**src/rtl/dsp_addsub_arbiter_pkg.sv**
```systemverilog
// Shared constants and types for the two-port DSP add/sub arbiter.
// Op encodings match the dsp_sub control bit; port indices name the two requesters.
package dsp_addsub_arbiter_pkg;

    localparam logic OP_ADD    = 1'b0;
    localparam logic OP_SUB    = 1'b1;
    localparam int   PORT_ALU  = 0;
    localparam int   PORT_ADDR = 1;
    localparam int   NUM_PORTS = 2;

    typedef enum logic {
        SLOT_EMPTY = 1'b0,
        SLOT_FULL  = 1'b1
    } slot_state_e;

endpackage

```
**src/rtl/rr_arb2.sv**
```systemverilog
// Two-input round-robin arbiter. The registered pointer remembers the last winner,
// so the other port wins the next tie; after reset port 0 is preferred.
module rr_arb2 (
    input  logic       clk,
    input  logic       rst_n,
    input  logic [1:0] eligible,
    output logic [1:0] grant
);

    // Set when port 1 won last, meaning port 0 wins the next tie.
    logic last_p1;

    always_comb begin
        grant = 2'b00;
        case (eligible)
            2'b01:   grant = 2'b01;
            2'b10:   grant = 2'b10;
            2'b11:   grant = last_p1 ? 2'b01 : 2'b10;
            default: grant = 2'b00;
        endcase
    end

    always_ff @(posedge clk or negedge rst_n) begin
        if (!rst_n)
            last_p1 <= 1'b1;
        else if (|grant)
            last_p1 <= grant[1];
    end

endmodule

```
**src/rtl/dsp_addsub_arbiter.sv**
```systemverilog
// Shares one combinational DSP add/sub unit between the ALU and address ports.
// One-cycle latency into per-port response slots, plus saturating perf counters.
module dsp_addsub_arbiter
    import dsp_addsub_arbiter_pkg::*;
#(
    parameter int WIDTH = 32,
    parameter int CNT_W = 16
) (
    input  logic             clk,
    input  logic             rst_n,
    input  logic [1:0]       req_valid,
    output logic [1:0]       req_ready,
    input  logic [1:0]       req_sub,
    input  logic [WIDTH-1:0] req_a0,
    input  logic [WIDTH-1:0] req_b0,
    input  logic [WIDTH-1:0] req_a1,
    input  logic [WIDTH-1:0] req_b1,
    output logic [1:0]       rsp_valid,
    input  logic [1:0]       rsp_ready,
    output logic [WIDTH-1:0] rsp_data0,
    output logic [WIDTH-1:0] rsp_data1,
    output logic [WIDTH-1:0] dsp_in1,
    output logic [WIDTH-1:0] dsp_in2,
    output logic             dsp_sub,
    input  logic [WIDTH-1:0] dsp_out,
    output logic [CNT_W-1:0] grant_cnt0,
    output logic [CNT_W-1:0] grant_cnt1,
    output logic [CNT_W-1:0] conflict_cnt
);

    localparam logic [CNT_W-1:0] CNT_ONE = CNT_W'(1);
    localparam logic [CNT_W-1:0] CNT_MAX = '1;

    logic [NUM_PORTS-1:0]            eligible;
    logic [NUM_PORTS-1:0]            grant;
    logic [NUM_PORTS-1:0][WIDTH-1:0] req_a, req_b;
    logic [NUM_PORTS-1:0][WIDTH-1:0] rsp_data_q;
    logic [NUM_PORTS-1:0][CNT_W-1:0] grant_cnt_q;
    logic [WIDTH-1:0]                in1_q, in2_q;
    logic                            sub_q;

    assign req_a = {req_a1, req_a0};
    assign req_b = {req_b1, req_b0};

    // A full slot that is draining this cycle can take a new request.
    assign eligible  = req_valid & (~rsp_valid | rsp_ready);
    assign req_ready = grant;

    rr_arb2 u_arb (
        .clk      (clk),
        .rst_n    (rst_n),
        .eligible (eligible),
        .grant    (grant)
    );

    // Operands follow the winner; idle cycles replay the last values so the DSP stays quiet.
    always_comb begin
        dsp_in1 = in1_q;
        dsp_in2 = in2_q;
        dsp_sub = sub_q;
        if (|grant) begin
            dsp_in1 = req_a[grant[PORT_ADDR]];
            dsp_in2 = req_b[grant[PORT_ADDR]];
            dsp_sub = req_sub[grant[PORT_ADDR]];
        end
    end

    always_ff @(posedge clk or negedge rst_n) begin
        if (!rst_n) begin
            in1_q <= '0;
            in2_q <= '0;
            sub_q <= OP_ADD;
        end else if (|grant) begin
            in1_q <= dsp_in1;
            in2_q <= dsp_in2;
            sub_q <= dsp_sub;
        end
    end

    for (genvar i = 0; i < NUM_PORTS; i++) begin : g_slot
        slot_state_e state_q, state_d;

        always_comb begin
            state_d = state_q;
            if (grant[i])
                state_d = SLOT_FULL;
            else if (state_q == SLOT_FULL && rsp_ready[i])
                state_d = SLOT_EMPTY;
        end

        always_ff @(posedge clk or negedge rst_n) begin
            if (!rst_n) begin
                state_q        <= SLOT_EMPTY;
                rsp_data_q[i]  <= '0;
                grant_cnt_q[i] <= '0;
            end else begin
                state_q <= state_d;
                if (grant[i]) begin
                    rsp_data_q[i] <= dsp_out;
                    if (grant_cnt_q[i] != CNT_MAX)
                        grant_cnt_q[i] <= grant_cnt_q[i] + CNT_ONE;
                end
            end
        end

        assign rsp_valid[i] = (state_q == SLOT_FULL);
    end

    always_ff @(posedge clk or negedge rst_n) begin
        if (!rst_n)
            conflict_cnt <= '0;
        else if (&eligible && conflict_cnt != CNT_MAX)
            conflict_cnt <= conflict_cnt + CNT_ONE;
    end

    assign rsp_data0  = rsp_data_q[PORT_ALU];
    assign rsp_data1  = rsp_data_q[PORT_ADDR];
    assign grant_cnt0 = grant_cnt_q[PORT_ALU];
    assign grant_cnt1 = grant_cnt_q[PORT_ADDR];

endmodule

```
**config.mk**
```make
export PLATFORM = asap7
export DESIGN_NAME = dsp_addsub_arbiter
export DESIGN_NICKNAME = d
export VERILOG_FILES = /design/src/rtl/dsp_addsub_arbiter_pkg.sv /design/src/rtl/rr_arb2.sv /design/src/rtl/dsp_addsub_arbiter.sv
export SDC_FILE = /design/constraint.sdc
export NUM_CORES = 1
export LEC_CHECK = 0
export BUFFER_PORTS_ARGS = -buffer_cell BUFx2_ASAP7_75t_R
export CELL_PAD_IN_SITES_DETAIL_PLACEMENT = 1
export CELL_PAD_IN_SITES_GLOBAL_PLACEMENT = 2
export CORE_MARGIN = 1.5
export CORE_UTILIZATION = 33
export CORNER = TC
export DETAILED_ROUTE_END_ITERATION = 8
export PLACE_DENSITY_LB_ADDON = 0.05
export REMOVE_ABC_BUFFERS = 1
export SLEW_MARGIN = 20
export SYNTH_ARGS = -nofsm -noshare
export SYNTH_HDL_FRONTEND = slang
export SYNTH_SLANG_ARGS = --single-unit
export TNS_END_PERCENT = 10
```
**constraint.sdc**
```tcl
# times in ps, capacitances in fF
create_clock -name clk -period 330 [get_ports clk]
set_input_delay 33 -clock clk [delete_from_list [all_inputs] [get_ports clk]]
set_output_delay 33 -clock clk [all_outputs]
set_load 5 [all_outputs]
```
**asap7_excerpts/config.mk**
```make
# Excerpt of asap7/config.mk
# The design's config.mk overrides what is set with ?=.
export DONT_USE_CELLS          = *x1p*_ASAP7* *xp*_ASAP7*
export DONT_USE_CELLS          += SDF* ICG*
export IO_PLACER_H             ?= M4
export IO_PLACER_V             ?= M5
export MIN_ROUTING_LAYER       ?= M2
export MIN_CLK_ROUTING_LAYER   ?= M4
export MAX_ROUTING_LAYER       ?= M7
```
**asap7_excerpts/tech.lef**
```lef
# Excerpt of asap7/lef/asap7_tech_1x_201209.lef
LAYER M1
  TYPE ROUTING ;
  DIRECTION VERTICAL ;
  PITCH 0.036 ;
  WIDTH 0.018 ;
END M1
LAYER M2
  TYPE ROUTING ;
  DIRECTION HORIZONTAL ;
  WIDTH 0.018 ;
  PITCH 0.045 0.036 ;
END M2
LAYER M3
  TYPE ROUTING ;
  DIRECTION VERTICAL ;
  PITCH 0.036 ;
  WIDTH 0.018 ;
END M3
LAYER M4
  TYPE ROUTING ;
  DIRECTION HORIZONTAL ;
  PITCH 0.048 ;
  WIDTH 0.024 ;
END M4
LAYER M5
  TYPE ROUTING ;
  DIRECTION VERTICAL ;
  PITCH 0.048 ;
  WIDTH 0.024 ;
END M5
LAYER M6
  TYPE ROUTING ;
  DIRECTION HORIZONTAL ;
  PITCH 0.064 ;
  WIDTH 0.032 ;
END M6
LAYER M7
  TYPE ROUTING ;
  DIRECTION VERTICAL ;
  PITCH 0.064 ;
  WIDTH 0.032 ;
  TYPE ROUTING ;
  DIRECTION VERTICAL ;
END M7
# Excerpt of asap7/lef/asap7sc7p5t_28_R_1x_220121a.lef
SITE asap7sc7p5t
  CLASS CORE ;
  SIZE 0.054 BY 0.270 ;
END asap7sc7p5t
```
**asap7_excerpts/setRC.tcl**
```tcl
# Excerpt of asap7/setRC.tcl
# kohm/um and fF/um, for estimates until the routed wires are extracted.
set_layer_rc -layer M2 -resistance 4.62311E-02 -capacitance 1.84542E-01
set_layer_rc -layer M3 -resistance 3.63251E-02 -capacitance 1.53955E-01
set_layer_rc -layer M4 -resistance 2.03083E-02 -capacitance 1.89434E-01
set_layer_rc -layer M5 -resistance 1.93005E-02 -capacitance 1.71593E-01
set_layer_rc -layer M6 -resistance 1.18619E-02 -capacitance 1.76146E-01
set_layer_rc -layer M7 -resistance 1.25311E-02 -capacitance 1.47030E-01
set_wire_rc -signal -resistance 3.23151E-02 -capacitance 1.73323E-01
set_wire_rc -clock -resistance 5.13971E-02 -capacitance 1.44549E-01
```
**asap7_excerpts/cells.lib**
```liberty
/* An excerpt, not the whole library; the values are those that the flow read. It holds, for a
   selection of cell families, the type with the most instances after synthesis (run 1). It also
   covers part of the worst setup path after synthesis (run 1). Delay tables are given for some arcs
   of that path, cut to the rows and columns near its slews and loads. Of an arc's conditions, only
   those that set its delay on the path are kept. The other tables are samples, cut to their first
   index points. Units and nominal conditions, the same in each file, are given once. Everything
   else is left out. */
/* asap7/lib/NLDM/asap7sc7p5t_AO_RVT_TT_nldm_211120.lib.gz */
library (asap7sc7p5t_AO_RVT_TT_nldm_211120) {
  delay_model : table_lookup;
  capacitive_load_unit (1,ff);
  leakage_power_unit : "1pW";
  time_unit : "1ps";
  voltage_unit : "1V";
  nom_temperature : 25;
  nom_voltage : 0.7;
  operating_conditions (PVT_0P7V_25C) {
    process : 1;
    temperature : 25;
    voltage : 0.7;
  }
  cell (AO21x1_ASAP7_75t_R) {
    area : 0.08748;
    leakage_power () {
      value : 121.333;
    }
    pin (Y) {
      direction : output;
      function : "(A1 * A2) + (B)";
      max_capacitance : 46.08;
    }
    pin (A1) {
      direction : input;
      capacitance : 0.556025;
      rise_capacitance : 0.556025;
      fall_capacitance : 0.547479;
    }
    pin (A2) {
      direction : input;
      capacitance : 0.57002;
      rise_capacitance : 0.57002;
      fall_capacitance : 0.56961;
    }
    pin (B) {
      direction : input;
      capacitance : 0.570737;
      rise_capacitance : 0.56451;
      fall_capacitance : 0.570737;
    }
  }
}
/* asap7/lib/NLDM/asap7sc7p5t_INVBUF_RVT_TT_nldm_220122.lib.gz */
library (asap7sc7p5t_INVBUF_RVT_TT_nldm_211120) {
  lu_table_template (delay_template_7x7_x1) {
    variable_1 : input_net_transition;
    variable_2 : total_output_net_capacitance;
  }
  cell (BUFx4f_ASAP7_75t_R) {
    area : 0.11664;
    pin (Y) {
      direction : output;
      function : "A";
      max_capacitance : 184.32;
      timing () {
        related_pin : "A";
        timing_sense : positive_unate;
        timing_type : combinational;
        cell_fall (delay_template_7x7_x1) {
          index_1 ("5, 10, 20");
          index_2 ("2.88, 5.76");
          values ( \
            "17.5583, 20.5875", \
            "19.3682, 22.2991", \
            "22.941, 25.9408" \
          );
        }
      }
    }
    pin (A) {
      direction : input;
      capacitance : 1.00419;
      rise_capacitance : 1.00419;
      fall_capacitance : 1.00375;
    }
  }
  cell (INVx1_ASAP7_75t_R) {
    area : 0.04374;
    leakage_power () {
      value : 51.1588;
    }
    pin (Y) {
      direction : output;
      function : "!A";
      max_capacitance : 46.08;
    }
    pin (A) {
      direction : input;
      capacitance : 0.619928;
      rise_capacitance : 0.619928;
      fall_capacitance : 0.619647;
    }
  }
  cell (INVx2_ASAP7_75t_R) {
    area : 0.05832;
    pin (Y) {
      direction : output;
      function : "!A";
      max_capacitance : 92.16;
      timing () {
        related_pin : "A";
        timing_sense : negative_unate;
        timing_type : combinational;
        cell_rise (delay_template_7x7_x1) {
          index_1 ("5, 10, 20");
          index_2 ("1.44, 2.88");
          values ( \
            "6.49347, 9.41474", \
            "8.27935, 11.1874", \
            "11.0707, 14.8192" \
          );
        }
      }
    }
    pin (A) {
      direction : input;
      capacitance : 1.19281;
      rise_capacitance : 1.19281;
      fall_capacitance : 1.19161;
    }
  }
}
/* asap7/lib/NLDM/asap7sc7p5t_OA_RVT_TT_nldm_211120.lib.gz */
library (asap7sc7p5t_OA_RVT_TT_nldm_211120) {
  lu_table_template (delay_template_7x7_x1) {
    variable_1 : input_net_transition;
    variable_2 : total_output_net_capacitance;
  }
  power_lut_template (power_template_7x7_x1) {
    variable_1 : input_transition_time;
    variable_2 : total_output_net_capacitance;
  }
  cell (OA211x2_ASAP7_75t_R) {
    area : 0.11664;
    pin (Y) {
      direction : output;
      function : "(A1 * B * C) + (A2 * B * C)";
      max_capacitance : 92.16;
      timing () {
        related_pin : "C";
        timing_sense : positive_unate;
        timing_type : combinational;
        when : "(A1 * A2 * B)";
        cell_fall (delay_template_7x7_x1) {
          index_1 ("10, 20, 40");
          index_2 ("1.44, 2.88");
          values ( \
            "38.6479, 42.7264", \
            "42.104, 46.1781", \
            "49.774, 53.8421" \
          );
        }
      }
    }
    pin (A1) {
      direction : input;
      capacitance : 0.488092;
      rise_capacitance : 0.483123;
      fall_capacitance : 0.488092;
    }
    pin (A2) {
      direction : input;
      capacitance : 0.516908;
      rise_capacitance : 0.516651;
      fall_capacitance : 0.516908;
    }
    pin (B) {
      direction : input;
      capacitance : 0.393812;
      rise_capacitance : 0.393812;
      fall_capacitance : 0.387549;
    }
    pin (C) {
      direction : input;
      capacitance : 0.404454;
      rise_capacitance : 0.404454;
      fall_capacitance : 0.395856;
    }
  }
  cell (OA21x2_ASAP7_75t_R) {
    area : 0.10206;
    leakage_power () {
      value : 177.822;
    }
    pin (Y) {
      direction : output;
      function : "(A1 * B) + (A2 * B)";
      max_capacitance : 92.16;
      internal_power () {
        related_pin : "B";
        when : "(!A1 * A2)";
        rise_power (power_template_7x7_x1) {
          index_1 ("5, 10");
          index_2 ("1.44, 2.88, 5.76");
          values ( \
            "0.171632, 0.179926, 0.188341", \
            "0.167973, 0.176017, 0.184647" \
          );
        }
      }
    }
    pin (A1) {
      direction : input;
      capacitance : 0.554684;
      rise_capacitance : 0.547145;
      fall_capacitance : 0.554684;
    }
    pin (A2) {
      direction : input;
      capacitance : 0.584891;
      rise_capacitance : 0.583924;
      fall_capacitance : 0.584891;
    }
    pin (B) {
      direction : input;
      capacitance : 0.572654;
      rise_capacitance : 0.572654;
      fall_capacitance : 0.565111;
    }
  }
}
/* asap7/lib/NLDM/asap7sc7p5t_SEQ_RVT_TT_nldm_220123.lib */
library (asap7sc7p5t_SEQ_RVT_TT_nldm_220123) {
  lu_table_template (delay_template_7x7) {
    variable_1 : input_net_transition;
    variable_2 : total_output_net_capacitance;
  }
  power_lut_template (passive_power_template_7x1) {
    variable_1 : input_transition_time;
  }
  cell (DFFASRHQNx1_ASAP7_75t_R) {
    area : 0.37908;
    leakage_power () {
      value : 288.555;
    }
    pin (QN) {
      direction : output;
      function : "IQN";
      max_capacitance : 46.08;
      timing () {
        related_pin : "CLK";
        timing_sense : non_unate;
        timing_type : rising_edge;
        cell_fall (delay_template_7x7) {
          index_1 ("5, 10, 20");
          index_2 ("1.44, 2.88");
          values ( \
            "58.133, 67.2161", \
            "59.8579, 68.9454", \
            "63.2169, 72.3062" \
          );
        }
      }
    }
    pin (CLK) {
      direction : input;
      capacitance : 0.462899;
      rise_capacitance : 0.462899;
      fall_capacitance : 0.461096;
      internal_power () {
        when : "(!D * !RESETN * !SETN * !QN)";
        rise_power (passive_power_template_7x1) {
          index_1 ("5, 10, 20");
          values ( \
            "0.267014, 0.264108, 0.259228" \
          );
        }
      }
    }
    pin (D) {
      direction : input;
      capacitance : 0.561679;
      rise_capacitance : 0.561679;
      fall_capacitance : 0.558755;
    }
    pin (RESETN) {
      direction : input;
      capacitance : 0.73979;
      rise_capacitance : 0.73979;
      fall_capacitance : 0.737324;
    }
    pin (SETN) {
      direction : input;
      capacitance : 1.07945;
      rise_capacitance : 1.07724;
      fall_capacitance : 1.07945;
    }
    ff (IQN,IQNN) {
      clear : "!SETN";
      clocked_on : "CLK";
      next_state : "!D";
      preset : "!RESETN";
    }
  }
}
/* asap7/lib/NLDM/asap7sc7p5t_SIMPLE_RVT_TT_nldm_211120.lib.gz */
library (asap7sc7p5t_SIMPLE_RVT_TT_nldm_211120) {
  lu_table_template (delay_template_7x7_x1) {
    variable_1 : input_net_transition;
    variable_2 : total_output_net_capacitance;
  }
  cell (AND2x2_ASAP7_75t_R) {
    area : 0.08748;
    leakage_power () {
      value : 149.786;
    }
    pin (Y) {
      direction : output;
      function : "(A * B)";
      max_capacitance : 92.16;
    }
    pin (A) {
      direction : input;
      capacitance : 0.483326;
      rise_capacitance : 0.483326;
      fall_capacitance : 0.470103;
    }
    pin (B) {
      direction : input;
      capacitance : 0.526322;
      rise_capacitance : 0.526025;
      fall_capacitance : 0.526322;
    }
  }
  cell (OR2x2_ASAP7_75t_R) {
    area : 0.08748;
    pin (Y) {
      direction : output;
      function : "(A) + (B)";
      max_capacitance : 92.16;
      timing () {
        related_pin : "B";
        timing_sense : positive_unate;
        timing_type : combinational;
        cell_fall (delay_template_7x7_x1) {
          index_1 ("10, 20");
          index_2 ("1.44, 2.88");
          values ( \
            "24.0987, 27.5225", \
            "27.3217, 30.7461" \
          );
        }
      }
    }
    pin (A) {
      direction : input;
      capacitance : 0.506717;
      rise_capacitance : 0.495458;
      fall_capacitance : 0.506717;
    }
    pin (B) {
      direction : input;
      capacitance : 0.520764;
      rise_capacitance : 0.520764;
      fall_capacitance : 0.519559;
    }
  }
}
```
Word level (Yosys, flattened, before mapping)
Cells that the tools add are included.
{"block": "op_classes", "magnitude_cmp": 1, "n_reduce_logical": 9, "n_eq_ne": 6, "addsub": 3, "muxes": 15, "bitwise": 3}
{"operator": "2-to-1 mux 32 bit", "n": 6}
{"operator": "adder 16 x 1 -> 16 bit, second input constant", "n": 3}
{"operator": "inequality test 16 bit, second input constant", "n": 3}
{"operator": "2-to-1 mux 1 bit", "n": 7}
{"operator": "case mux 2 bit (3 select lines)", "n": 1}
{"operator": "AND reduction 2 bit", "n": 3}
{"operator": "equality test 2 bit, second input constant", "n": 2}
{"operator": "nonzero test 2 bit", "n": 2}
{"operator": "logical AND 1 bit", "n": 3}
{"operator": "AND 2 bit", "n": 1}
{"operator": "equality test 2 x 1 -> 1 bit, second input constant", "n": 1}
{"operator": "< comparator 1 x 2 -> 1 bit, second input constant", "n": 1}
{"operator": "2-to-1 mux 2 bit", "n": 1}
{"operator": "NOT 2 bit", "n": 1}
{"operator": "OR 2 bit", "n": 1}
{"operator": "OR reduction 2 bit", "n": 1}
{"block": "totals", "register_bits": 180, "wordCells": 48, "in_bits": 168, "out_inout_bits": 181}

Longest topological paths before layout
Gate-level depths: netlist (run 1).
{"block": "depth", "depth_word": 8, "ltp_mapped": 8, "depth_no_buf": 6}

Hierarchy
A second synthesis (run 1) with hierarchy kept.
{"block": "hier_totals", "hier_cells": 969, "hier_area_um2": 136.775}
{"module": "dsp_addsub_arbiter", "n_inst": 1, "area_each_um2": 135.813, "cells_each": 961}
{"module": "rr_arb2", "n_inst": 1, "area_each_um2": 0.962, "cells_each": 8}

Worst setup path after synthesis (run 1)
No wires, ideal clock.
{"block": "synth_path", "path_kind": "flip-flop to output port", "start": "reg u_arb.last_p1", "end": "out dsp_in2[12]", "required_time_ps": 297.0, "stages_incl_launch_ff": 8, "slack_ps": 29.4, "arrival_ps": 267.6, "cell_sequence": "DFFASRHQNx1 -> OA211x2 -> OR2x2 -> BUFx4f -> INVx2 -> BUFx3 -> BUFx2 -> AO221x1"}
{"block": "synth_via", "elab_chain_cells": 5, "elab_cells_between_ends": 6, "cone_classes": "mux: 5; reduce/logical: 1"}
{"element": "from (decl)", "line_no": "rr_arb2.sv:11", "rtl": "logic last_p1;"}
{"element": "from (signal assigned)", "line_no": "rr_arb2.sv:27", "rtl": "last_p1 <= grant[1];"}
{"element": "2-to-1 mux 2 bit *", "line_no": "rr_arb2.sv:18", "rtl": "2'b11: grant = last_p1 ? 2'b01 : 2'b10;"}
{"element": "case mux 2 bit (3 select lines) *", "line_no": "rr_arb2.sv:15", "rtl": "case (eligible)"}
{"element": "2-to-1 mux 32 bit (implied by the code) (2 in series)", "line_no": "dsp_addsub_arbiter.sv:63", "rtl": "dsp_in2 = req_b[grant[PORT_ADDR]];"}
{"element": "2-to-1 mux 32 bit *", "line_no": "dsp_addsub_arbiter.sv:61", "rtl": "if (|grant) begin"}
{"element": "to (decl)", "line_no": "dsp_addsub_arbiter.sv:23", "rtl": "output logic [WIDTH-1:0] dsp_in2,"}
Every way passes the cells marked *; elsewhere a longest branch is shown, timed or not. The select of a mux whose other input is x is not followed.

Worst setup path in the final report (run 1)
{"block": "layout_path", "start": "reg g_slot[0].state_q", "end": "out dsp_in2[27]"}
{"block": "layout_via", "elab_chain_cells": 8, "elab_cells_between_ends": 11, "cone_classes": "eq/ne: 3; mux: 4; bitwise: 3; reduce/logical: 1"}
{"element": "from (decl)", "line_no": "dsp_addsub_arbiter.sv:81", "rtl": "slot_state_e state_q, state_d;"}
{"element": "from (signal assigned)", "line_no": "dsp_addsub_arbiter.sv:97", "rtl": "state_q <= state_d;"}
{"element": "NOT 2 bit *", "line_no": "dsp_addsub_arbiter.sv:46", "rtl": "assign eligible = req_valid & (~rsp_valid | rsp_ready);"}
{"element": "OR 2 bit *", "line_no": "dsp_addsub_arbiter.sv:46"}
{"element": "AND 2 bit *", "line_no": "dsp_addsub_arbiter.sv:46"}
{"element": "equality test 2 bit / equality test 2 x 1 -> 1 bit (equally long branches)", "line_no": "rr_arb2.sv:15"}
{"element": "case mux 2 bit (3 select lines) *", "line_no": "rr_arb2.sv:15"}
{"element": "2-to-1 mux 32 bit (implied by the code) (2 in series)", "line_no": "dsp_addsub_arbiter.sv:63"}
{"element": "2-to-1 mux 32 bit *", "line_no": "dsp_addsub_arbiter.sv:61"}
Marked as above.

Use of the excerpt's cells after synthesis (run 1)
{"cell": "DFFASRHQNx1", "n": 180, "total_area_um2": 68.234}
{"cell": "INVx1", "n": 168, "total_area_um2": 7.348}
{"cell": "OA21x2", "n": 101, "total_area_um2": 10.308}
{"cell": "AND2x2", "n": 76, "total_area_um2": 6.648}
{"cell": "AO21x1", "n": 66, "total_area_um2": 5.774}
{"cell": "OR2x2", "n": 5, "total_area_um2": 0.437}
{"cell": "INVx2", "n": 2, "total_area_um2": 0.117}
{"cell": "BUFx4f", "n": 1, "total_area_um2": 0.117}
{"cell": "OA211x2", "n": 1, "total_area_um2": 0.117}
{"cell": "types not in the excerpt (17)", "n": 259, "total_area_um2": 30.122}
{"cell": "all cells", "n": 859, "total_area_um2": 129.223}

Worst setup path after synthesis (run 1), arc by arc
No wires, ideal clock.
{"block": "synth_path_start", "path_kind": "flip-flop to output port", "launch_clock_arrival_ps": 0.0}
{"cell": "DFFASRHQNx1", "arc": "CLK to QN", "edges": "rise to fall", "input_transition_ps": 0.0, "fanout": 3, "load_fF": 2.11, "arc_delay_ps": 60.6, "t_out_ps": 60.6}
{"cell": "OA211x2", "arc": "C to Y", "edges": "fall to fall", "input_transition_ps": 32.6, "fanout": 3, "load_fF": 1.64, "arc_delay_ps": 47.5, "t_out_ps": 108.2}
{"cell": "OR2x2", "arc": "B to Y", "edges": "fall to fall", "input_transition_ps": 16.3, "fanout": 1, "load_fF": 1.00, "arc_delay_ps": 25.1, "t_out_ps": 133.3}
{"cell": "BUFx4f", "arc": "A to Y", "edges": "fall to fall", "input_transition_ps": 9.9, "fanout": 9, "load_fF": 5.53, "arc_delay_ps": 22.0, "t_out_ps": 155.3}
{"cell": "INVx2", "arc": "A to Y", "edges": "fall to rise", "input_transition_ps": 13.9, "fanout": 3, "load_fF": 1.70, "arc_delay_ps": 10.0, "t_out_ps": 165.3}
{"cell": "BUFx3", "arc": "A to Y", "edges": "rise to rise", "input_transition_ps": 11.2, "fanout": 10, "load_fF": 5.29, "arc_delay_ps": 23.4, "t_out_ps": 188.7}
{"cell": "BUFx2", "arc": "A to Y", "edges": "rise to rise", "input_transition_ps": 19.7, "fanout": 10, "load_fF": 5.26, "arc_delay_ps": 30.4, "t_out_ps": 219.1}
{"cell": "AO221x1", "arc": "B1 to Y", "edges": "rise to rise", "input_transition_ps": 26.9, "fanout": 1, "load_fF": 5.00, "arc_delay_ps": 48.5, "t_out_ps": 267.6}
{"block": "synth_capture", "arrival_ps": 267.6, "required_time_ps": 297.0, "slack_ps": 29.4}

==> results.md, run 1 <==
Setup path:
- The critical path buffer and inverter count is 2.
- On the critical path the largest part of the delay comes from compound AO/OA/AOI/OAI gates.
- At the worst endpoint, the required time is 297 ps.
- The worst register-to-register path begins at g_slot[1].state_q.
- The start-to-end type of the worst setup path is register to output port.
- The critical path goes through OA21x2 -> NOR2x1 -> BUFx12 -> AOI22x1 -> OA21x2 -> BUFx6f.
- The cell seen most often among critical-path stages is OA21x2.
- The startpoint of the worst setup timing path is g_slot[0].state_q.
- For this run, the slowest stage of the critical path takes 67 ps.
- STA classifies the critical path startpoint as a register.
- Of all nets on the critical path, the largest fanout is 39.
- The cell with the biggest individual delay on the critical path is DFFASRHQNx1.
- Data arrives at the worst endpoint at 352 ps.
- The kind of capture point of the worst setup path is an output port.

Timing:
- The worst pin sits at a relative slew slack of 68.3%.
- Once routing completed, OpenROAD measured the worst setup slack at -55.4 ps.
- Derived from the worst setup path, the maximum achievable clock frequency is 2.59 GHz.
- Counting I/O delays and the setup requirement, the final critical path takes 385 ps.
- The number of failing setup endpoints in the final timing report is 66.
- The total count of max-transition violations in the final report is 0.
- Setup repair after global routing could not meet its margin everywhere.
- Final hold analysis gives a worst-case slack of 6.83 ps.
- The period utilization is 117%.
- The setup clock skew after layout is 6.58 ps.
- The final total negative setup slack is -2890 ps.
- For the pin with the worst max-slew slack, the measured transition is 102 ps.
- The number of failing hold endpoints at the final stage came to 0.

CTS:
- The clock-pin slew of the registers on the worst-case setup and hold paths is 17 ps.
- The number of clock buffers added by TritonCTS is 17.
- The clock drives 180 sinks.
- The cell chosen for the clock root is BUFx4.
- The buffer levels on the longest clock path is 2.
- TritonCTS built the clock tree.
- The H-tree was split into 4 levels.
- The clock insertion delay at the later pin of the skew report is 89 ps.

Placement:
- The final weighted congestion of routability-driven global placement is 0.557.
- The count of buffers from port buffering is 348.
- The HPWL after detailed placement is 2970 microns.
- Once placement completed, the tool counted placed cells totaling 1505.
- The instance area at placement is 166 sq um.

Logic synthesis:
- Ranked by total cell area, the synthesized netlist is headed by DFFASRHQNx1, OA21x2, INVx1.
- In this run, synthesis produced a sequential element count of 180.
- The largest total area in the synthesized netlist belongs to DFFASRHQNx1.
- The sequential element share of the synthesized area is 52.8%.
- The share of async-settable or async-resettable flops after synthesis is 100%.
- The distinct cell type count after synthesis is 26.
- The average instance in the mapped netlist occupies 0.150 sq um.
- For this run, the number of Yosys warnings is 1.
- In the synthesized netlist the dominant register cell turns out to be DFFASRHQNx1.
- The mapped cell area is 129 sq um.
- After technology mapping, the gate count stands at 859.
- The proportion of netlist area held by the largest area contributor is 52.8%.

Layout:
- The antenna cell count is 0.
- The final net count is 1918.
- The multi-input gate area in the final layout is 50.7 sq um.
- The share of final-layout standard cells stronger than drive strength 1 is 56.9%.
- The area of all sequential standard cells is 68.2 sq um.
- For this run, the number of standard cells in the final layout without fillers is 1907.
- The design area is 207 sq um.
- The growth of design area from synthesis to finish is 59.8%.
- The filler cells instantiated in the layout total 2843.

Floorplan:
- The starting density of the core is 33.6%.
- The count of boundary I/O pins is 349.
- From bottom edge to top edge, the die measures 22.8 microns.
- The core region is 384 sq um.
- The die is 22.8 microns wide.
- Row generation in the floorplan step produced 72 rows.
- The die outline area is 519 sq um.

Global routing:
- Entering global routing, the biggest net connects 59 pins.
- The aggregate global-route resource usage is 9.91%.
- The first-pass GRT wire length is 6370 microns.
- The number of global-route vias before repair was 11387.
- Summed over all layers, the global routing overflow is 0.

Job:
- The max-cap violation count is 0.

Route:
- The via count normalized by instance count is 6.26.
- Before antenna repair, the detailed router went through 4 iterations.
- The number of DRC markers in iteration 0 is 188.
- The total detailed-routing wirelength is 4530 microns.
- After detailed routing, the number of remaining DRC violations is 0.
- The wire length per cell is 2.37 microns.
- The post-route antenna net violation count is 0.
- The total vias in the final route is 11939.

Pwr:
- Across the VDD grid, the largest voltage drop is 4190 uV.
- Dividing total power by cell area gives a power density of 13300 nW/um^2.
- The leakage power is 157 nW.

Hold path:
- The tightest min-delay check is of the input pin to register type.
- The startpoint identified for the worst hold timing path is req_a1[18].

Run status:
- The flow ran to the end, but the final reports show violations.
- The checks that failed: setup timing.
## area by class of cell
cell class,instances,share of cell area (%)
sequential,180,33.0
tap,144,2.03
timing repair buffer,744,30.2
clock buffer,21,2.03
inverter,170,3.65
clock inverter,11,0.713
tie,180,3.81
multi-input combinational,457,24.6
## state kept, by name, summed over array words and instances (netlist names)
name            flops
in2_q              32
sub_q               1
rsp_data1          32
in1_q              32
g_slot.state_q      2
grant_cnt0         16
grant_cnt1         16
conflict_cnt       16
u_arb.last_p1       1
rsp_data0          32
## layer usage
metal | up-vias | global-route usage (%) | routed length, microns
M1 | 4422 | - | -
M2 | 6578 | 20.1 | 1600
M3 | 745 | 19.7 | 2160
M4 | 194 | 5.52 | 532
M5 | 0 | 3.46 | 233
M6 | 0 | 0 | 0
M7 | - | 0 | 0
## cell usage after synthesis (7+ instances only)
library cell	n
OR3x1	15
AOI22x1	49
AND2x2	76
NOR2x1	24
BUFx2	42
DFFASRHQNx1	180
AO21x1	66
OAI21x1	14
OA21x2	101
AND3x1	7
INVx1	168
OR4x1	25
BUFx3	8
AO221x1	32
XNOR2x2	27
## metrics by stage
stage | total power [mW] | worst slack, ps | utilization (%)
finish | 2.76 | -55.4 | 53.7
CTS | 2.70 | -56.3 | 51.6
global route | 2.85 | -72.1 | 53.7
detailed placement | 1.99 | 16.5 | 43.2
global placement | 1.99 | 19.6 | 43.2
floorplan | 1.65 | -236 | -
## cell usage in the layout (no fill, tap or decap), types with 16 or more instances in the layout
master and instances:
AO21x1 66, TIEHIx1 180, INVx1 168, BUFx10 21
BUFx3 45, AO221x1 32, NOR2x2 16, DFFASRHQNx1 180
OA21x2 101, XNOR2x2 27, AND2x2 76, BUFx2 623
OR4x1 25, AOI22x1 49, BUFx6f 53
## timing repair
item / in CTS / in global routing
hold endpoints to repair: 181 / 33
resized for setup: 124 / 95
gates cloned: 2 / 7
setup buffers: 6 / 10
hold buffers: 310 / 33
endpoints found under the setup margin: 67 / 67
pin swaps: 64 / 32
## worst reg2reg max path, stage delays in order, from the launching register on
cell	delay (ps)
DFFASRHQNx1	69
OA211x2	42
BUFx3	21
OR3x1	34
OR3x1	54
OR3x1	45
XNOR2x2	31
## cells by family after synthesis
group	synth area share, %
buffers and inverters	8.78
DFF	52.8
other	0.0338
and+or+nand+nor	11.0
AOI/OAI and AO/OA	23.3
xor gates and xnor gates	4.03
## power by group
| group | leakage, nW | switching, mW | internal, mW |
|---|---|---|---|
| logic | 118 | 0.711 | 0.617 |
| registers | 31.9 | 0.0983 | 0.786 |
| clock network | 7.54 | 0.263 | 0.281 |
## worst paths after layout
kind,end,slack (ps),cells past startpoint
worst min register to register,conflict_cnt[15],56,1
worst max register to register,grant_cnt0[10],16,6
worst min-delay path,in1_q[18],7,4
worst max-delay path,dsp_in2[27],-55,6
max in group asynchronous,conflict_cnt[2],186,7
min in group asynchronous,u_arb.last_p1,18,5
(Power assumes the default switching activity.)
==> run 2, diff against run 1 <==
- CORE_UTILIZATION: 33 -> 36
- clock period: 330 -> 493 ps (I/O delays scaled with it)
==> run 2 against run 1 <==
Effect of this change:
- the run now ends clean
- cell count fell by 9.2%
- register-to-register slack improved by 110 ps
- critical path depth did not move
- die area fell by 7.3%
- sequential power fell by 33%
- clock skew fell by 0.82 ps
- clock-buffer cell count rose by 4
- sequential share of layout area rose by 3.8 points
- largest power group unchanged
==> results.md, run 2 (synthesis gave the netlist of run 1 again) <==
Run status:
- The flow ran to the end, and the final reports show no timing, DRC or antenna violations.

Route:
- The wire length on M4 is 518 microns.
- The post-route antenna net violation count is 0.
- The total vias in the final route is 10887.
- The routed wire length on M3 is 1760 microns.
- The wire length per cell is 2.25 microns.
- The length of routed wiring on M2 is 1390 microns.
- The via count normalized by instance count is 6.29.
- For this block, the routed nets add up to 3900 microns of wire.
- The first routing iteration left 167 violations.
- The final routed DRC violation total is 0.
- The first detailed-routing pass took 4 iterations.

Pwr:
- IR analysis of the VDD net gives a maximum drop of 2640 uV.
- The overall power after layout is 1.71 mW.
- The leakage power is 129 nW.
- The power density over the cells is 9240 nW/um^2.

Setup path:
- Together, buffers and inverters on the worst path number 3.
- At the worst endpoint, the arrival time is 441 ps.
- The sort of element at the start of the critical path is a register.
- The longest individual stage delay on the worst path is 68 ps.
- The startpoint identified for the worst register-to-register timing path is g_slot[0].state_q.
- The slowest stage of the critical path belongs to the cell DFFASRHQNx1.
- The startpoint of the worst setup timing path is u_arb.last_p1.
- In this run the worst setup path terminates at dsp_in1[25].
- Traced cell by cell, the critical path runs through OA211x2 -> OR2x2 -> BUFx10 -> BUFx24 -> OA21x2 -> BUFx2.
- Across all register-to-register paths, the minimum setup slack is 128 ps.
- In this run the critical register-to-register path is captured at grant_cnt1[10].
- The kind of capture point of the worst setup path is an output port.
- The number of cells on the critical path is 6.
- Along the worst path, the maximum fanout reaches 92.
- The required time of the critical path is 444 ps.
- The number of cells on the worst reg-to-reg path is 7.
- In this design, the largest share of critical-path delay is due to buffers and inverters.
- The start-to-end type of the worst setup path is register to output port.

Timing:
- The number of failing setup endpoints in the final timing report is 0.
- The routed design could run at a clock period as short as 491 ps.
- Setup repair after global routing left no endpoint under its margin.
- The total count of max-transition violations in the final report is 0.
- The worst slew slack as a fraction of its limit is 37.3%.
- The tightest hold path in the finished design has a slack of 6.13 ps.
- The worst path meets setup with 2.33 ps of slack.
- Derived from the worst setup path, the maximum achievable clock frequency is 2.04 GHz.
- The number of failing hold endpoints at the final stage came to 0.
- Across the routed clock network, the largest skew measured is 5.75 ps.
- The slew at the pin closest to its max-slew limit is 201 ps.
- The period utilization is 99.5%.

Global routing:
- The first-pass GRT wire length is 5910 microns.
- Summed over all layers, the global routing overflow is 0.
- The number of global-route vias before repair is 10723.
- Across every metal layer, demand over resource in global routing totals 9.75%.
- Entering global routing, the biggest net connects 135 pins.

Floorplan:
- The die covers 482 sq um.
- The floorplan has 69 rows.
- In this run the count of I/O pins placed on the die edge is 349.
- The die is 21.9 microns tall.
- The starting density of the core is 36.7%.
- The floorplan step defined a core boundary enclosing 352 sq um.
- The die width is 21.9 microns.

Layout:
- The count of non-filler cells in the finished layout is 1731.
- At the end of the flow, the number of nets in the layout was 1748.
- The antenna cell count is 0.
- Leaving out fill and tap cells, the most frequent cells in the layout are BUFx2, DFFASRHQNx1, TIEHIx1.
- The design area is 185 sq um.
- From synthesis to final layout, the design area changed by 43.2%.
- After filler insertion, the fill cell instance count of the layout stands at 2619.
- The library cell used most frequently in the layout, excluding fill and tap cells, is BUFx2.
- The share of final-layout standard cells stronger than drive strength 1 is 51.3%.

Placement:
- The final weighted congestion of routability-driven global placement is 0.560.
- The count of buffers from port buffering is 348.
- The placed instances occupy a cell area of 164 sq um.
- The HPWL after detailed placement is 2810 microns.
- The worst slack at placement is 125 ps.
- Counting tap cells, the placed design contains a total of 1483 instances.

CTS:
- Clock latency on the worst-skew pair, taken at its later pin, is 87 ps.
- The H-tree depth is 4.
- Clock-pin slew was measured on the worst setup and hold paths at 17 ps.
- The post-CTS setup buffer count is 0.
- The cell chosen for the clock root is BUFx4.
- TritonCTS built the clock tree.
- The longest clock path from root to sink contains 2 buffers.
- The clock sink count is 180.
- The number of clock buffers inserted by TritonCTS is 17.

Hold path:
- The path class of the tightest hold or removal check is input pin to register.

Job:
- Across the run, the number of max-cap violations was 0.
run 2: changes by cell type in the layout (fill, tap and decap cells not counted), sizes merged:
cell,change
BUF,-166
INV,-2
CKINVDC,-2
run 2: per-stage QoR:
stage          setup TNS, ps  util (%)
2_1_floorplan         -10695         -
3_3_place_gp               0      46.5
3_5_place_dp               0      46.5
4_1_cts                    0      52.4
5_1_grt                    0      52.5
6_report                   0      52.5
run 2: cell type report:
class | count | area (sq um) | share of cell area, %
flip-flops and latches | 180 | 68.2 | 36.9
multi-input cells | 457 | 49.6 | 26.8
repair buffers | 574 | 42.7 | 23.1
tie cells | 180 | 7.87 | 4.26
inverters | 170 | 7.49 | 4.05
clock buffers | 25 | 4.46 | 2.41
well taps | 138 | 4.02 | 2.18
clock inverters | 7 | 0.554 | 0.299
run 2: how the worst min path moves through the flow:
| stage | to | start | slack (ps) | cells after the start |
|---|---|---|---|---|
| final | g_slot[1].state_q | rsp_ready[1] | 6 | 4 |
| after global routing | in1_q[18] | req_a1[18] | 1 | 3 |
| after CTS | in2_q[24] | req_b1[24] | 1 | 3 |
| after floorplan | u_arb.last_p1 | rst_n | 23 | 0 |
| after global placement | conflict_cnt[15] | conflict_cnt[15] | 59 | 1 |
| after detailed placement | conflict_cnt[15] | conflict_cnt[15] | 60 | 1 |
run 2: power by group:
part	leakage, nW	switching (mW)	internal, mW
clock	7.04	0.159	0.187
combinational	90.4	0.442	0.326
sequential	31.9	0.0680	0.527
total	129	0.669	1.04
run 2: repair_timing:
item | CTS | global route
hold endpoints to repair | 183 | 2
resized for setup | 0 | 0
hold buffers | 213 | 2
run 2: per-layer routing:
layer | global-route usage [%] | part of all wire, % | vias up
M7 | 0 | 0 | -
M6 | 0 | 0 | 0
M5 | 3.71 | 5.9 | 0
M4 | 6.30 | 13 | 201
M3 | 18.6 | 45 | 644
M2 | 19.5 | 36 | 5956
M1 | - | - | 4086
run 2: worst register-to-register path, stage delays in order, from the launching register on:
cell and delay [ps]:
DFFASRHQNx1 74, OAI21x1 33, OAI21x1 25, INVx4 41, BUFx6f 48, AND3x1 67, AND3x1 31, XNOR2x2 26
==> run 3, diff against run 2 <==
- SETUP_SLACK_MARGIN: default -> 15.0
==> run 3 against run 2 <==
Effect of this change:
- routed wire length up 0.10%
- sequential power is essentially flat
- total power about the same
- hold slack improved by 0.073 ps
- core utilization barely moved
- cell count hardly changed
- global-route usage unchanged
- die area unchanged
- via count barely moved
- flip-flop and latch count stayed put
- critical path type unchanged
==> results.md, run 3 (synthesis gave the netlist of run 1 again) <==
Timing:
- The smallest hold slack is 6.21 ps.
- The total count of max-transition violations in the final report was 0.
- The number of failing hold endpoints at the final stage was 0.
- Across the routed clock network, the largest skew measured is 5.68 ps.
- Setup repair after global routing could not meet its margin everywhere.
- Setup violations remaining at the end of the flow were counted as 0.
- For the pin with the worst max-slew slack, the measured transition is 198 ps.
- The minimum period implied by the final worst setup slack is 481 ps.
- After layout, the worst setup slack is 12.1 ps.
- In this run the tightest slew margin relative to its limit is 38.0%.
- Derived from the worst setup path, the maximum achievable clock frequency is 2.08 GHz.
- The period utilization is 97.5%.

CTS:
- The clock tree from TritonCTS is done.
- The clock passes through at most 2 buffers.
- The later pin in the worst-skew pair is clocked with a latency of 87 ps.
- The clock-pin slew of the registers on the worst-case setup and hold paths is 17 ps.
- The cell chosen for the clock root is BUFx4.
- The clock sink count is 180.
- The number of clock buffers inserted by TritonCTS is 17.
- The H-tree depth is 4.

Layout:
- The repair_antennas step left the layout with diodes totalling 0.
- The top cell types in the final layout, fill and taps aside, are BUFx2, DFFASRHQNx1, TIEHIx1.
- After routing the design area is 185 sq um.
- The growth of design area from synthesis to finish is 43.2%.
- The share of final-layout standard cells stronger than drive strength 1 is 51.4%.
- The final net count is 1749.
- Leaving out fill and tap cells, the most frequent cell in the layout is BUFx2.
- The count of non-filler cells in the finished layout is 1732.
- The layout filler cell count is 2620.

Setup path:
- The cell with the biggest individual delay on the critical path is DFFASRHQNx1.
- The kind of cell with the highest combined delay along the critical path is buffers and inverters.
- For the worst setup path, the data arrival time is 432 ps.
- STA classifies the critical path startpoint as a register.
- The largest driver fanout on the critical path is 92.
- The worst setup path is captured at an output port.
- The critical path goes through OA211x2 -> OR2x2 -> BUFx10 -> BUFx24 -> OA21x2 -> BUFx2.
- The worst setup path is of the register to output port kind.
- The largest single stage delay on the critical path is 72 ps.
- The critical path contains buffers and inverters numbering 3 combined.
- The required time of the critical path is 444 ps.

Route:
- Dividing the detail-routed wire length by the instance count gives 2.25 microns.
- The total vias in the final route is 10896.
- The routed design uses 1770 microns of M3 wire.
- After detailed routing, the wire length on M2 is 1400 microns.
- The total detailed-routing wirelength is 3910 microns.
- The total iterations of the first detailed-routing run is 4.
- After the first detailed-routing iteration, the DRC count stood at 185.
- The final routed DRC violation total is 0.
- The highest metal layer carrying signal wires in the routed design is M5.
- In this run the remaining antenna-violating nets after routing total 0.
- The wire length on M4 is 512 microns.
- The via count normalized by instance count is 6.29.

Pwr:
- After layout, the design draws a total of 1.71 mW.
- Summed over all cells, the static leakage comes to 129 nW.
- The internal power of the cells is 1.04 mW.
- Power spread over the standard cell area amounts to 9240 nW/um^2.
- Net switching is 39.1% of the power.
- The combinational fraction of design power is 45.0%.
- In this run the power spent charging and discharging nets is 0.669 mW.
- The share of total power in the clock network is 20.3%.
- VDD sags by at most 2640 uV.
- Registers are responsible for 34.8% of the overall power.

Placement:
- The final weighted congestion of routability-driven global placement is 0.560.
- The total placed cells including tap cells is 1483.
- The HPWL after detailed placement is 2810 microns.
- Buffers placed on the I/O ports in this run total 348.
- The instance area at placement is 164 sq um.
- Timing analysis after detailed placement gives a worst setup slack of 125 ps.

Floorplan:
- The die covers 482 sq um.
- The count of boundary I/O pins is 349.
- The initial utilization of the core area, before any placement, comes to 36.7%.
- Row generation in the floorplan step produced 69 rows.
- The die width is 21.9 microns.
- The vertical die dimension is 21.9 microns.
- After floorplanning, the core was sized to cover 352 sq um.

Global routing:
- The first global-routing pass estimated 5910 microns of wire.
- The aggregate global-route resource usage is 9.75%.
- For this run the aggregate overflow at the end of global routing stands at 0.
- Entering global routing, the biggest net connects 135 pins.
- The number of global-route vias before repair came to 10723.

Run status:
- The run finished with clean final reports.

Job:
- The max-cap violation count is 0.

Hold path:
- The class of the most critical hold timing path is input pin to register.
run 3: final timing paths:
kind / from / to / slack (ps) / depth (start not counted)
min in group asynchronous: rst_n / rsp_data0[28] / 19 / 4
max in group asynchronous: rst_n / in1_q[18] / 329 / 5
worst max-delay path: g_slot[1].state_q / dsp_in1[25] / 12 / 6
worst min register to register: conflict_cnt[15] / conflict_cnt[15] / 59 / 1
worst min-delay path: rsp_ready[1] / g_slot[1].state_q / 6 / 4
worst max register to register: g_slot[0].state_q / grant_cnt1[10] / 127 / 7
run 3: metal layers:
| metal | track usage [%] | up-vias |
|---|---|---|
| M1 | - | 4088 |
| M2 | 19.5 | 5979 |
| M3 | 18.6 | 631 |
| M4 | 6.30 | 198 |
| M5 | 3.71 | 0 |
| M6 | 0 | 0 |
| M7 | 0 | - |
run 3: area by class of cell:
class	count	area (sq um)	share of cell area, %
sequential	180	68.2	36.9
multi-input combinational	457	49.6	26.8
timing repair buffer	575	42.8	23.1
tie	180	7.87	4.25
inverter	170	7.49	4.05
clock buffer	25	4.46	2.41
tap	138	4.02	2.17
clock inverter	7	0.554	0.299
run 3: repair_timing:
| item | in CTS | in global routing |
|---|---|---|
| setup buffers | 0 | 1 |
| setup endpoints to repair | 0 | 32 |
| hold endpoints to repair | 183 | 2 |
| resized for setup | 0 | 0 |
| hold buffers | 213 | 2 |
run 3: tightest hold or removal path: stages:
cell and delay (ps):
BUFx2 13, BUFx2 18, BUFx2 18, OAI21x1 9
run 3: metrics by stage:
| step | util (%) | setup TNS [ps] |
|---|---|---|
| 2_1_floorplan | - | -10695 |
| 3_3_place_gp | 46.5 | 0 |
| 3_5_place_dp | 46.5 | 0 |
| 4_1_cts | 52.4 | 0 |
| 5_1_grt | 52.6 | 0 |
| 6_report | 52.6 | 0 |
run 3: power groups by stage:
stage | Clock [mW] | Combinational (mW) | Sequential [mW]
2_1_floorplan | 0 | 0.510 | 0.595
3_3_place_gp | 0 | 0.715 | 0.604
3_5_place_dp | 0 | 0.715 | 0.604
4_1_cts | 0.352 | 0.772 | 0.596
5_1_grt | 0.364 | 0.806 | 0.601
6_report | 0.346 | 0.769 | 0.595
